[config.mk]
export PLATFORM = ihp-sg13g2
export DESIGN_NAME = pipe_latch_elastic
export DESIGN_NICKNAME = d
export VERILOG_FILES = /design/src/rtl/pipe_latch_elastic_pkg.sv /design/src/rtl/pipe_latch_ctrl.sv /design/src/rtl/pipe_latch_elastic.sv
export SDC_FILE = /design/constraint.sdc
export NUM_CORES = 1
export LEC_CHECK = 0
export BUFFER_PORTS_ARGS = -buffer_cell sg13g2_buf_4
export CORE_ASPECT_RATIO = 1.25
export CORE_MARGIN = 24
export CORE_UTILIZATION = 51
export CTS_CLUSTER_DIAMETER = 200
export DETAILED_ROUTE_END_ITERATION = 16
export GPL_TIMING_DRIVEN = 0
export HOLD_SLACK_MARGIN = 0.08
export PLACE_DENSITY = 0.82
export SETUP_SLACK_MARGIN = 0.4
export SYNTH_ARGS = -nofsm -noshare
export SYNTH_HDL_FRONTEND = slang
export SYNTH_HIERARCHICAL = 1
export SYNTH_SLANG_ARGS = --single-unit
[constraint.sdc]
create_clock -name CLK -period 1.4 [get_ports CLK]
set_input_delay 0.28 -clock CLK [delete_from_list [all_inputs] [get_ports CLK]]
set_output_delay 0.28 -clock CLK [all_outputs]
set_load 0.05 [all_outputs]
[src/rtl/pipe_latch_elastic_pkg.sv]
`default_nettype none
// ============================================================================
// Module      : pipe_latch_elastic_pkg
// Description : Shared types and constants for the elastic pipeline latch.
// Revision    : 1.0 - initial release
// ============================================================================
package pipe_latch_elastic_pkg;

    localparam int PIPE_LATCH_MAX_DEPTH = 8;

    typedef logic [31:0] pstat_t;

    localparam pstat_t C_PSTAT_MAX = 32'hFFFF_FFFF;

    // Handshake outcome of one cycle, {push, pop}
    typedef enum logic [1:0] {
        OP_IDLE = 2'b00,
        OP_POP  = 2'b01,
        OP_PUSH = 2'b10,
        OP_BOTH = 2'b11
    } pl_op_e;

    // Circular increment that also wraps correctly for non-power-of-2 depths
    function automatic int unsigned ptr_next(input int unsigned p, input int unsigned depth);
        return (p + 1 >= depth) ? 0 : p + 1;
    endfunction

endpackage
`default_nettype wire

[src/rtl/pipe_latch_ctrl.sv]
`default_nettype none
// ============================================================================
// Module      : pipe_latch_ctrl
// Description : Pointer/occupancy control for the elastic pipeline latch.
// Revision    : 1.0 - initial release
// ============================================================================
module pipe_latch_ctrl
    import pipe_latch_elastic_pkg::*;
#(
    parameter int DEPTH = 2,
    parameter int PW    = 1,
    parameter int CW    = 2
) (
    input  logic          clk,
    input  logic          rst,
    input  logic          i_in_valid,
    input  logic          i_out_ready,
    input  logic          i_flush,
    output logic          o_push,
    output logic [PW-1:0] o_wr_ptr,
    output logic [PW-1:0] o_rd_ptr,
    output logic [CW-1:0] o_count,
    output logic          o_in_ready,
    output logic          o_out_valid
);

    logic [PW-1:0] r_wr_ptr;
    logic [PW-1:0] r_rd_ptr;
    logic [CW-1:0] r_count;
    logic          w_push;
    logic          w_pop;
    pl_op_e        w_op;

    // Handshake readiness depends only on registered occupancy
    assign o_in_ready  = (r_count != CW'(DEPTH));
    assign o_out_valid = (r_count != '0);

    assign w_push = i_in_valid  & o_in_ready  & ~i_flush;
    assign w_pop  = o_out_valid & i_out_ready & ~i_flush;
    assign w_op   = pl_op_e'({w_push, w_pop});

    always_ff @(posedge clk) begin
        if (rst || i_flush) begin
            r_wr_ptr <= '0;
            r_rd_ptr <= '0;
            r_count  <= '0;
        end else begin
            if (w_push) begin
                r_wr_ptr <= PW'(ptr_next(int'(r_wr_ptr), DEPTH));
            end
            if (w_pop) begin
                r_rd_ptr <= PW'(ptr_next(int'(r_rd_ptr), DEPTH));
            end
            case (w_op)
                OP_PUSH: r_count <= r_count + 1'b1;
                OP_POP:  r_count <= r_count - 1'b1;
                default: r_count <= r_count;
            endcase
        end
    end

    assign o_push   = w_push;
    assign o_wr_ptr = r_wr_ptr;
    assign o_rd_ptr = r_rd_ptr;
    assign o_count  = r_count;

endmodule
`default_nettype wire

[src/rtl/pipe_latch_elastic.sv]
`default_nettype none
// ============================================================================
// Module      : pipe_latch_elastic
// Description : Elastic valid/ready pipeline stage register, DEPTH entries,
//               zero payload when empty. PIPE_LATCH_STATS_EN adds stall and
//               bubble cycle counters.
// Revision    : 1.0 - initial release
// ============================================================================
module pipe_latch_elastic
    import pipe_latch_elastic_pkg::*;
#(
    parameter  int DWIDTH = 32,
    parameter  int DEPTH  = 2,
    localparam int PW     = (DEPTH > 1) ? $clog2(DEPTH) : 1,
    localparam int CW     = $clog2(DEPTH + 1)
) (
    input  logic              CLK,
    input  logic              RST,
    input  logic              in_valid,
    output logic              in_ready,
    input  logic [DWIDTH-1:0] in_data,
    output logic              out_valid,
    input  logic              out_ready,
    output logic [DWIDTH-1:0] out_data,
    input  logic              flush,
    output logic [CW-1:0]     count,
    output pstat_t            stall_cnt,
    output pstat_t            bubble_cnt
);

    generate
        if (DEPTH < 1 || DEPTH > PIPE_LATCH_MAX_DEPTH || DWIDTH < 1) begin : g_bad_param
            $error("pipe_latch_elastic: unsupported DEPTH/DWIDTH");
        end
    endgenerate

    logic              w_push;
    logic [PW-1:0]     w_wr_ptr;
    logic [PW-1:0]     w_rd_ptr;
    logic              w_in_ready;
    logic              w_out_valid;
    logic [DWIDTH-1:0] r_mem [DEPTH];

    pipe_latch_ctrl #(
        .DEPTH (DEPTH),
        .PW    (PW),
        .CW    (CW)
    ) u_ctrl (
        .clk         (CLK),
        .rst         (RST),
        .i_in_valid  (in_valid),
        .i_out_ready (out_ready),
        .i_flush     (flush),
        .o_push      (w_push),
        .o_wr_ptr    (w_wr_ptr),
        .o_rd_ptr    (w_rd_ptr),
        .o_count     (count),
        .o_in_ready  (w_in_ready),
        .o_out_valid (w_out_valid)
    );

    always_ff @(posedge CLK) begin
        if (w_push) begin
            r_mem[w_wr_ptr] <= in_data;
        end
    end

    assign in_ready  = w_in_ready;
    assign out_valid = w_out_valid;
    // Empty stage presents an all-zero NOP bubble downstream
    assign out_data  = w_out_valid ? r_mem[w_rd_ptr] : '0;

`ifdef PIPE_LATCH_STATS_EN
    pstat_t r_stall_cnt;
    pstat_t r_bubble_cnt;

    // Only reset clears the statistics; flush leaves them intact
    always_ff @(posedge CLK) begin
        if (RST) begin
            r_stall_cnt  <= '0;
            r_bubble_cnt <= '0;
        end else begin
            if (in_valid && !w_in_ready && (r_stall_cnt != C_PSTAT_MAX)) begin
                r_stall_cnt <= r_stall_cnt + 32'd1;
            end
            if (out_ready && !w_out_valid && (r_bubble_cnt != C_PSTAT_MAX)) begin
                r_bubble_cnt <= r_bubble_cnt + 32'd1;
            end
        end
    end

    assign stall_cnt  = r_stall_cnt;
    assign bubble_cnt = r_bubble_cnt;
`else
    assign stall_cnt  = 32'd0;
    assign bubble_cnt = 32'd0;
`endif

endmodule
`default_nettype wire

---- Yosys cells after proc, flatten, opt, wreduce, memory -nomap -nowiden ----
Memories as Yosys holds them, arrays and structs flattened. A register that Yosys moved wholly into a read port is not among the register bits.
Cells that the tools add are included.
storage, ports and cells
  flip-flop bits (word level) ............. 4
  latch bits .............................. 0
  memory bits (writable) .................. 64
  ROM bits ................................ 0
  input bits .............................. 37
  output and inout port bits .............. 100
  word-level logic and storage cells ...... 29
  memories ................................ 1
memories
  memory  depth  width  read ports  clocked after memory_dff  write ports  line                      text
  r_mem   2      32     1           1                         1            pipe_latch_elastic.sv:42  logic [DWIDTH-1:0] r_mem [DEPTH];
cells by class
  add/sub/neg operators ................... 4
  $mul .................................... 0
  divide/modulo/power cells ............... 0
  $lt $le $gt $ge ......................... 2
  eq/ne operators ......................... 3
  shifts and indexed selects .............. 0
  mux-type cells .......................... 8
  bitwise operators ....................... 5
  reduce and logical (&&, ||, !) cells .... 3
operator list
  cell                   count
  $mux W32               1
  $mux W1                6
  $add A1 B1 Y2 const B  2
  $and A1 B1 Y1          4
  $ge A2 B2 Y1 const B   2
  $pmux W2 S2            1
  $reduce_bool A2 Y1     2
  $add A2 B1 Y2 const B  1
  $eq A2 B1 Y1 const B   1
  $eq A2 B2 Y1 const B   1
  $ne A2 B2 Y1 const B   1
  $sub A2 B1 Y2 const B  1
  $logic_or A1 B1 Y1     1
  $not A1 Y1             1

---- Depth between registers and ports, before layout ----
Gate-level depths: netlist (run 1).
  depth after elaboration ................. 5
  gate-level depth with buffers ........... 7
  mapped depth without buffers ............ 5

---- Hierarchy ----
Netlist (run 1), hierarchy kept.
modules (own cells, without submodules)
  module              instances  cells each  area an instance (µm²)  sequential area each (µm²)
  pipe_latch_elastic  1          275         6027.4                  3135.3
  pipe_latch_ctrl     1          28          433.6                   196.0

---- Least setup slack after synthesis (run 1) ----
Ideal clock, no wire load.
  path type ............................... register -> output
  from .................................... register u_ctrl.r_count[1] (netlist: u_ctrl/o_count[1])
  to ...................................... output out_data[0]
  arrival ................................. 1.110 ns
  required time ........................... 1.120 ns
  slack ................................... 0.010 ns
  cell stages (with the launch flop) ...... 5
  buffers on the path ..................... 2
  cells stage by stage .................... dfrbpq_1 or2_2 buf_1 buf_1 and2_1
on the way
  cells in the longest elaborated chain, start to end .. 2
RTL lines
  item                      line                      text
  start: declaration        pipe_latch_ctrl.sv:29     logic [CW-1:0] r_count;
  start signal: assignment  pipe_latch_ctrl.sv:55     OP_PUSH: r_count <= r_count + 1'b1;
  start signal: assignment  pipe_latch_ctrl.sv:56     OP_POP: r_count <= r_count - 1'b1;
  start signal: assignment  pipe_latch_ctrl.sv:57     default: r_count <= r_count;
  $reduce_bool A2 Y1        pipe_latch_ctrl.sv:36     assign o_out_valid = (r_count != '0);
  net out_valid             pipe_latch_elastic.sv:22  output logic out_valid,
  $mux W32                  pipe_latch_elastic.sv:71  assign out_data = w_out_valid ? r_mem[w_rd_ptr] : '0;
  end: declaration          pipe_latch_elastic.sv:24  output logic [DWIDTH-1:0] out_data,
The timed path passes the listed nets, and every way through them passes these cells.

==> flow_metrics.tcl, run 1 <==
set metrics [dict create \
    synth_compound_area_share_pct 1.095 \
    yosys.area_share.simple_pct 6.740 \
    num_io_pins 137 \
    p_int_mw 4.675 \
    drv_fanout 1 \
    root_buffer "buf_4" \
    antenna_found_initial 0 \
    fp-row-count 32 \
    leakagePower_nw 229.3 \
    dp_hpwl_um 10790 \
    holdWs_ps 136.3 \
    yosysWarnings 4 \
    critPathLaunchType "flip-flop" \
    fin_crit_sh_pct 103.0 \
    setup_viol 25 \
    postSynthAreaPerCell_um2 21.32 \
    critPathKind "flip-flop to primary output" \
    finalHoldViolCount 0 \
    final.setup_skew_ps 4.635 \
    n_tap_cell 0 \
    layout_setup_ws_ps -42.01 \
    grt_pass1_wl_um 22210 \
    syn2layout_area_growth_pct 69.98 \
    synthMuxAreaShare_pct 27.30 \
    fin_nets 606 \
    slew_headroom_pct 92.25 \
    syn-cell-area_um2 6461 \
    synth_common_cells "mux2_1 (95), buf_1 (68), dfrbpq_1 (68), and2_1 (33), buf_8 (8)" \
    die-area_um2 25840 \
    sw_frac_of_total_pct 21.96 \
    cp_max_fo 5 \
    diodes 0 \
    clk_pin_slew_worst_paths_ps 40 \
    drt-pass1-iter-count 4 \
    p_sw_mw 1.316 \
    synth_xor_area_share_pct 0.2247 \
    irDropWorstVdd_v 0.003437 \
    crit_required_ps 1120 \
    maxCapViolCount 0 \
    cp_slowest_stage_delay_ps 200 \
    ant_nets 0 \
    ys_ff_latch 68 \
    yosysMostFrequentCell "mux2_1" \
    fin_crit_ps 1442 \
    drc_errors 0 \
    yosysTopAreaCell "dfrbpq_1" \
    crit_chain "buf_8 > buf_16 > buf_2 > mux2_1 > and2_2 > buf_8" \
    drt_iter0_drc 186 \
    grt_max_degree 17 \
    pwr-share-clk_pct 25.5 \
    numPortBuffers 72 \
    synth_top_area_share_pct 51.56 \
    power_frac_seq_pct 54.7 \
    slew_violations 0 \
    dp_slack_ps 3.214 \
    synth_comb_area_leader "multiplexers" \
    netlist_instances 303 \
    drive_gt1_share_pct 31.62 \
    grt_pass1_vias 2834 \
    crit_slowest_cell "dfrbpq_2" \
    h-tree-depth 4 \
    avgRoutedWirePerCell_um 30.49 \
    overflow 0 \
    power_frac_comb_pct 19.8 \
    rsz0062_at_grt "true" \
    die_y_um 173.8 \
    run_status "complete, but fails checks" \
    die_w_um 148.7 \
    cp.arrival_ps 1160 \
    clock_latency_ps 340 \
    p_per_area_nw_per_um2 545.5 \
    ys_seq_area_share_pct 51.56 \
    cts_sinks 68 \
    numCtsBuffers 17 \
    clockBufferDepth 2 \
    synth_area_leaders "dfrbpq_1 (52%), mux2_1 (27%), buf_1 (7.6%), and2_1 (4.6%), buf_8 (2.9%)" \
    cts_tree "done" \
    hold_class "input pin to flip-flop" \
    cp-end-kind "primary output" \
    vias 2820 \
    ys.flop_type "dfrbpq_1" \
    synth_cell_types 24 \
    worstMarginPinSlew_ps 194.4 \
    fmax_mhz 693.5 \
    wirelength_um 17750 \
    finalWeightedCongestion 0.5392 \
    violations "max-fanout violations, negative setup slack" \
    start_util_pct 53.24 \
    core_area_um2 12130 \
    post-route-util_pct 90.51 \
    via_per_inst 4.845 \
    worst_path_most_repeated_cell "buf_8" \
    grt_use_total_pct 8.135 \
]
==> cells in the final DEF (no fill, tap or decap), types with 3 or more instances in the layout <==
cell type / count
buf_1: 76
dfrbpq_1: 65
buf_2: 4
mux2_1: 95
tielo: 64
inv_1: 13
and2_2: 32
a21oi_1: 4
buf_4: 37
tiehi: 68
dfrbpq_2: 3
buf_16: 36
buf_8: 64
==> per-layer routing <==
metal	track usage, %	routed length (µm)	up-vias
Metal5	0	6	-
Metal2	22.13	10650	1317
Metal3	11.51	6675	78
Metal1	-	-	1423
Metal4	0	415	2
==> sequential cells by signal, summed over array words and instances, names as in the netlist <==
| register | count |
|---|---|
| r_mem | 64 |
| u_ctrl/o_count | 2 |
| u_ctrl/o_rd_ptr | 1 |
| u_ctrl/o_wr_ptr | 1 |
==> power groups by stage <==
stage / Sequential, mW / Combinational [mW] / Clock (mW)
floorplan: 3.23 / 0.743 / 0
global placement: 3.26 / 0.909 / 0
detailed placement: 3.28 / 0.932 / 0
CTS: 3.25 / 1.08 / 1.51
global route: 3.31 / 1.25 / 1.63
finish: 3.28 / 1.19 / 1.53
==> logic make-up (layout without fill, tap and decap cells) <==
family | count (synthesis) | in the layout
DFF | 68 | 68
other | 3 | 132
xor gates and xnor gates | 1 | 1
AOI/OAI and AO/OA | 7 | 7
and+or+nand+nor | 47 | 47
muxes | 97 | 97
buffers and inverters | 80 | 230
==> worst max-delay path, delay by kind of cell, from the launching register on <==
| family | cells | cell delay, ps |
|---|---|---|
| muxes | 1 | 170 |
| buffers and inverters | 4 | 340 |
| and+or+nand+nor | 1 | 100 |
| DFF | 1 | 200 |
==> final timing paths <==
kind | cells after the start | from | endpoint | slack (ps)
max reg2reg | 11 | u_ctrl/o_count[1] | r_mem[0][28] | 130
min | 2 | in_data[2] | r_mem[0][2] | 140
min reg2reg | 1 | r_mem[1][14] | r_mem[1][14] | 320
max | 6 | u_ctrl/o_rd_ptr | out_data[6] | -40
==> cell type report <==
cell class / instances / area (µm²)
flip-flops and latches: 68 / 3337
fillers: 290 / 1152
clock inverters: 12 / 65.32
multi-input cells: 152 / 2350
repair buffers: 118 / 2796
plain buffers: 79 / 1058
inverters: 1 / 5.443
clock buffers: 20 / 413.7
tie cells: 132 / 958.0
==> through the flow <==
| step | instances | power (mW) | TNS, ps | area [µm²] |
|---|---|---|---|---|
| final | 582 | 5.991 | -308.2 | 10980 |
| after global routing | 582 | 6.196 | -2647 | 10980 |
| after CTS | 566 | 5.841 | -127.6 | 10410 |
| after detailed placement | 516 | 4.212 | 0 | 8729 |
| after global placement | 504 | 4.170 | 0 | 8642 |
| after floorplan | 432 | 3.973 | 0 | 7597 |
==> what timing repair did <==
| item | in CTS | in global routing |
|---|---|---|
| pin swaps | 7 | 11 |
| hold buffers | 0 | 0 |
| setup endpoints to repair | 96 | 101 |
| setup buffers | 18 | 16 |
| gates resized for setup | 107 | 32 |
(Power assumes the default switching activity.)
==> run 2, diff against run 1 <==
- PLACE_DENSITY: 0.82 -> 0.92
- RECOVER_POWER: default -> 50
==> run 2 against run 1 <==
The run still ends with max-fanout violations, negative setup slack unresolved; register-to-register slack worse by 20 ps; clock-buffer cell count stayed put; largest cell class unchanged; power is 0.23% lower; highest routed layer is now Metal4; worst setup slack better by 21 ps; combinational power hardly changed.
==> flow_metrics.tcl, run 2 (synthesis gave the netlist of run 1 again) <==
set metrics [dict create \
    slew_violations 0 \
    cts_sinks 68 \
    cp.arrival_ps 1140 \
    top_register "r_mem" \
    rsz0062_at_grt "true" \
    drv_fanout 1 \
    final.setup_skew_ps 3.053 \
    clockBufferDepth 2 \
    power.total_mw 5.977 \
    die_w_um 148.7 \
    fin_nets 605 \
    hold_buffers 0 \
    final_cell_mix "mux2_1 (95), buf_1 (70), buf_8 (68), tiehi (68), dfrbpq_1 (65)" \
    vias 2801 \
    drt_iter0_drc 178 \
    die_y_um 173.8 \
    largest_register_ffs 64 \
    fmax_mhz 703.5 \
    clk_pin_slew_worst_paths_ps 40 \
    crit_required_ps 1120 \
    root_buffer "buf_4" \
    fillers 293 \
    finalWeightedCongestion 0.5523 \
    worstMarginPinSlew_ps 193.6 \
    h-tree-depth 4 \
    n_tap_cell 0 \
    maxCapViolCount 0 \
    die-area_um2 25840 \
    setup_viol 2 \
    numCtsBuffers 17 \
    fin_crit_ps 1421 \
    holdPathStages 2 \
    critPathLaunchType "flip-flop" \
    cp_max_fo 8 \
    final_common_cell "mux2_1" \
    grt_pass1_vias 2891 \
    irDropWorstVdd_v 0.005574 \
    hold_class "input pin to flip-flop" \
    wirelength_um 17840 \
    fp-row-count 32 \
    p_per_area_nw_per_um2 544.6 \
    diodes 0 \
    critPathLaunch "u_ctrl/o_rd_ptr" \
    clock_latency_ps 330 \
    antenna_found_initial 0 \
    r2r-start "u_ctrl/o_count[0]" \
    drive_gt1_share_pct 32.70 \
    critPathKind "flip-flop to primary output" \
    grt_max_degree 17 \
    endpoint "out_data[13]" \
    start_util_pct 53.24 \
    instances_no_fill 581 \
    drc_errors 0 \
    placed_area_um2 8729 \
    num_io_pins 137 \
    cts_tree "done" \
    fin_area_um2 10980 \
    via_per_inst 4.821 \
    grt_use_total_pct 8.942 \
    finalHoldViolCount 0 \
    avgRoutedWirePerCell_um 30.70 \
    slew_headroom_pct 92.28 \
    r2r_slack_ps 110 \
    dp_hpwl_um 11370 \
    numPortBuffers 72 \
    reg2reg_depth 10 \
    leakagePower_nw 229.4 \
    violations "max-fanout violations, negative setup slack" \
    dp.cells 516 \
    fin_crit_sh_pct 101.5 \
    core_area_um2 12130 \
    overflow 0 \
    reg2reg_to "r_mem[0][18]" \
    ant_nets 0 \
    cp-end-kind "primary output" \
    drt-pass1-iter-count 4 \
    syn2layout_area_growth_pct 69.87 \
    grt_pass1_wl_um 24310 \
    run_status "complete, but fails checks" \
    layout_setup_ws_ps -21.46 \
    dp_slack_ps 11.58 \
]
## run 2: cell count changes in the layout (fill, tap and decap cells not counted)
cell / before / now
buf_16: 36 / 34
a21oi_2: 0 / 1
a21oi_1: 4 / 3
buf_1: 76 / 70
buf_2: 4 / 7
buf_8: 64 / 68
## run 2: how the worst min path moves through the flow
stage,start,end,slack (ps)
after floorplan,r_mem[0][0],r_mem[0][0],300
after global placement,r_mem[0][24],r_mem[0][24],310
after detailed placement,r_mem[0][13],r_mem[0][13],310
after CTS,in_data[1],r_mem[0][1],130
after global routing,in_data[6],r_mem[1][6],110
final,in_data[21],r_mem[1][21],140
## run 2: worst max-delay path: stages (launching register included)
cell and delay (ps):
dfrbpq_2 200, buf_8 90, buf_8 80, buf_16 70, mux2_1 170, and2_2 110
buf_8 90
## run 2: power breakdown
group | total [mW] | switching [mW] | internal (mW)
sequential | 3.28 | 0.156 | 3.12
combinational | 1.19 | 0.546 | 0.639
clock | 1.52 | 0.605 | 0.911
total | 5.98 | 1.31 | 4.67
## run 2: what timing repair did
| action | 4_1_cts | 5_1_grt |
|---|---|---|
| resized for setup | 109 | 37 |
| endpoints found under the setup margin | 96 | 103 |
| pin swaps | 16 | 14 |
| cloned | 0 | 0 |
| setup buffers | 24 | 9 |
## run 2: area by class of cell
type / count / area [µm²] / share of cell area [%]
sequential: 68 / 3337 / 30.40
timing repair buffer: 117 / 2805 / 25.56
multi-input combinational: 152 / 2355 / 21.46
buffer: 79 / 1036 / 9.440
tie: 132 / 958.0 / 8.729
clock buffer: 20 / 413.7 / 3.769
clock inverter: 12 / 65.32 / 0.5951
inverter: 1 / 5.443 / 0.04959
## run 2: metal layers
layer   global-route usage [%]  up-vias  share of wire, %  wire length (µm)
Metal1                       -     1427                 -                 -
Metal2                   25.67     1298                60             10720
Metal3                   11.59       76                37              6527
Metal4                       0        0               3.3               592
Metal5                       0        -                 0                 0
## run 2: per-stage QoR
stage | hold slack, ps | setup TNS [ps] | util, %
final | 138.6 | -22.62 | 90.45
after global placement | 307.7 | 0 | 71.22
after CTS | 128.7 | 0 | 87.08
after floorplan | 298.6 | 0 | -
after global routing | 113.9 | -1607 | 90.45
after detailed placement | 309.2 | 0 | 71.93
==> run 3, diff against run 2 <==
- ABC_AREA: default -> 1
- CORE_UTILIZATION: 51 -> 54
- PLACE_DENSITY: 0.92 -> 0.93
==> run 3 against run 2 <==
The flow still finishes with violations (max-fanout violations, negative setup slack); combinational power is 36% higher; die area up 9.5%; clock power rose by 6%; fmax decreased by 3.1%; final cell count rose by 55%; global-route usage rose by 4.4 points; clock skew grew 2.6 ps; worst setup slack got worse by 45 ps; core utilization up 8.0 points.
==> flow_metrics.tcl, run 3 <==
set metrics [dict create \
    setup_viol 15 \
    final_cell_mix "nand2_2 (178), buf_1 (92), inv_1 (81)" \
    rsz0062_at_grt "true" \
    netlist_instances 588 \
    dp_slack_ps -229.5 \
    slew_headroom_pct 89.68 \
    core_area_um2 13760 \
    post-route-util_pct 98.48 \
    final_common_cell "nand2_2" \
    fp-row-count 34 \
    largest_register_ffs 64 \
    postSynthAreaPerCell_um2 13.23 \
    synth_compound_area_share_pct 0.4664 \
    violations "max-fanout violations, negative setup slack" \
    grt_pass1_vias 4938 \
    die-area_um2 28310 \
    cp.arrival_ps 1190 \
    worstMarginPinSlew_ps 258.8 \
    yosysWarnings 4 \
    grt_pass1_wl_um 40700 \
    drive_gt1_share_pct 44.68 \
    dp.cells 817 \
    avgRoutedWirePerCell_um 39.82 \
    fmax_mhz 681.7 \
    fin_crit_sh_pct 104.8 \
    synth_area_leaders "dfrbpq_1 (43%), nand2_2 (13%), nand2_1 (13%), nand3_1 (7.8%), buf_1 (6.1%)" \
    drc_errors 0 \
    cts_sinks 68 \
    clk_pin_slew_worst_paths_ps 40 \
    cp_max_fo 8 \
    num_io_pins 137 \
    ys_seq_area_share_pct 42.82 \
    die_w_um 155.4 \
    hold_class "input pin to flip-flop" \
    fin_area_um2 13550 \
    critPathKind "flip-flop to primary output" \
    critPathLaunchType "flip-flop" \
    power.total_mw 6.521 \
    power_frac_comb_pct 24.8 \
    dp_hpwl_um 15410 \
    synthMuxAreaShare_pct 0 \
    vias 5661 \
    synth_top_area_share_pct 42.82 \
    run_status "complete, but fails checks" \
    holdWs_ps 120.2 \
    die_y_um 182.2 \
    diodes 0 \
    sw_frac_of_total_pct 28.37 \
    placed_area_um2 10360 \
    final.setup_skew_ps 5.665 \
    grt_max_degree 17 \
    drt-pass1-iter-count 5 \
    finalHoldViolCount 0 \
    numCtsBuffers 17 \
    drv_fanout 1 \
    numPortBuffers 72 \
    root_buffer "buf_4" \
    fin_crit_ps 1467 \
    antenna_found_initial 0 \
    leakagePower_nw 244.8 \
    ys_ff_latch 68 \
    ys.flop_type "dfrbpq_1" \
    power_frac_seq_pct 50.5 \
    n_tap_cell 0 \
    top_register "r_mem" \
    synth_xor_area_share_pct 0.3731 \
    synth_common_cells "nand2_1 (135), nand2_2 (96), inv_1 (70), dfrbpq_1 (68), nand3_1 (67)" \
    tns_ps -204.6 \
    instances_no_fill 902 \
    overflow 0 \
    wirelength_um 35920 \
    ant_nets 0 \
    synth_comb_area_leader "simple AND/OR/NAND/NOR gates" \
    irDropWorstVdd_v 0.008480 \
    clockBufferDepth 2 \
    p_int_mw 4.671 \
    h-tree-depth 4 \
    pwr-share-clk_pct 24.7 \
    yosys.area_share.simple_pct 38.97 \
    via_per_inst 6.276 \
    maxCapViolCount 0 \
    p_sw_mw 1.850 \
    fin_nets 929 \
    layout_setup_ws_ps -66.82 \
    cp-end-kind "primary output" \
    syn2layout_area_growth_pct 74.14 \
    syn-cell-area_um2 7780 \
    finalWeightedCongestion 0.5570 \
    start_util_pct 56.55 \
    grt_use_total_pct 13.33 \
    clock_latency_ps 340 \
    crit_required_ps 1120 \
    yosysTopAreaCell "dfrbpq_1" \
    p_per_area_nw_per_um2 481.3 \
    drt_iter0_drc 772 \
    slew_violations 0 \
    cts_tree "done" \
    yosysMostFrequentCell "nand2_1" \
    synth_cell_types 23 \
    hold_buffers 0 \
]
run 3: changes by cell type after synthesis, moves of 3 or more:
| cell | previous run | this run |
|---|---|---|
| nand2_1 | 1 | 135 |
| mux2_1 | 95 | 0 |
| nand2_2 | 1 | 96 |
| inv_1 | 1 | 70 |
| nand3_1 | 2 | 67 |
| and2_1 | 33 | 0 |
| nor2b_1 | 0 | 33 |
| buf_2 | 0 | 19 |
| buf_1 | 68 | 65 |
| buf_4 | 0 | 3 |
| inv_2 | 0 | 3 |
run 3: worst max-delay path, cell delays in order, from the launching register on:
cell and delay [ps]:
dfrbpq_2 220, buf_16 100, inv_16 40, buf_16 70, buf_16 80, nand2_2 40
nor2b_2 170, buf_8 130
run 3: final timing paths:
kind	startpoint	endpoint	slack (ps)	cells after the start
setup / recovery	u_ctrl/o_rd_ptr	out_data[10]	-70	7
setup reg to reg	u_ctrl/o_count[1]	r_mem[0][16]	50	13
hold reg to reg	r_mem[0][29]	r_mem[0][29]	300	2
hold / removal	in_data[9]	r_mem[1][9]	120	3
run 3: metal layers:
layer	wire, µm	share of wire, %	track usage [%]	up-vias
Metal3	12600	35	17.78	681
Metal1	-	-	-	2235
Metal2	16680	46	36.50	2726
Metal4	6537	18	1.223	19
Metal5	105	0.29	0	-
run 3: area by class of cell:
type                       instances  area [µm²]
clock inverter                    12       65.32
sequential                        68        3337
multi-input combinational        347        3529
inverter                          75       475.4
fill                              89       208.7
clock buffer                      17       391.9
buffer                            95        1479
tie                              132       958.0
timing repair buffer             156        3313
run 3: cells by family (layout without fill, tap and decap cells):
group,count (synthesis),after routing
DFF,68,68
and+or+nand+nor,341,341
AOI/OAI and AO/OA,4,4
other,3,132
xor gates and xnor gates,2,2
buffers and inverters,170,355
run 3: power by group through the flow:
stage                     Clock, mW  Sequential (mW)  Combinational [mW]
after CTS                      1.46             3.22                1.24
final                          1.61             3.29                1.62
after floorplan                   0             3.21               0.830
after detailed placement          0             3.25                1.05
after global routing           1.68             3.30                1.68
after global placement            0             3.23               0.993
run 3: what timing repair did:
action,in CTS,in global routing
gates resized for setup,166,97
pin swaps,36,28
setup buffers,34,22
endpoints found under the setup margin,97,103
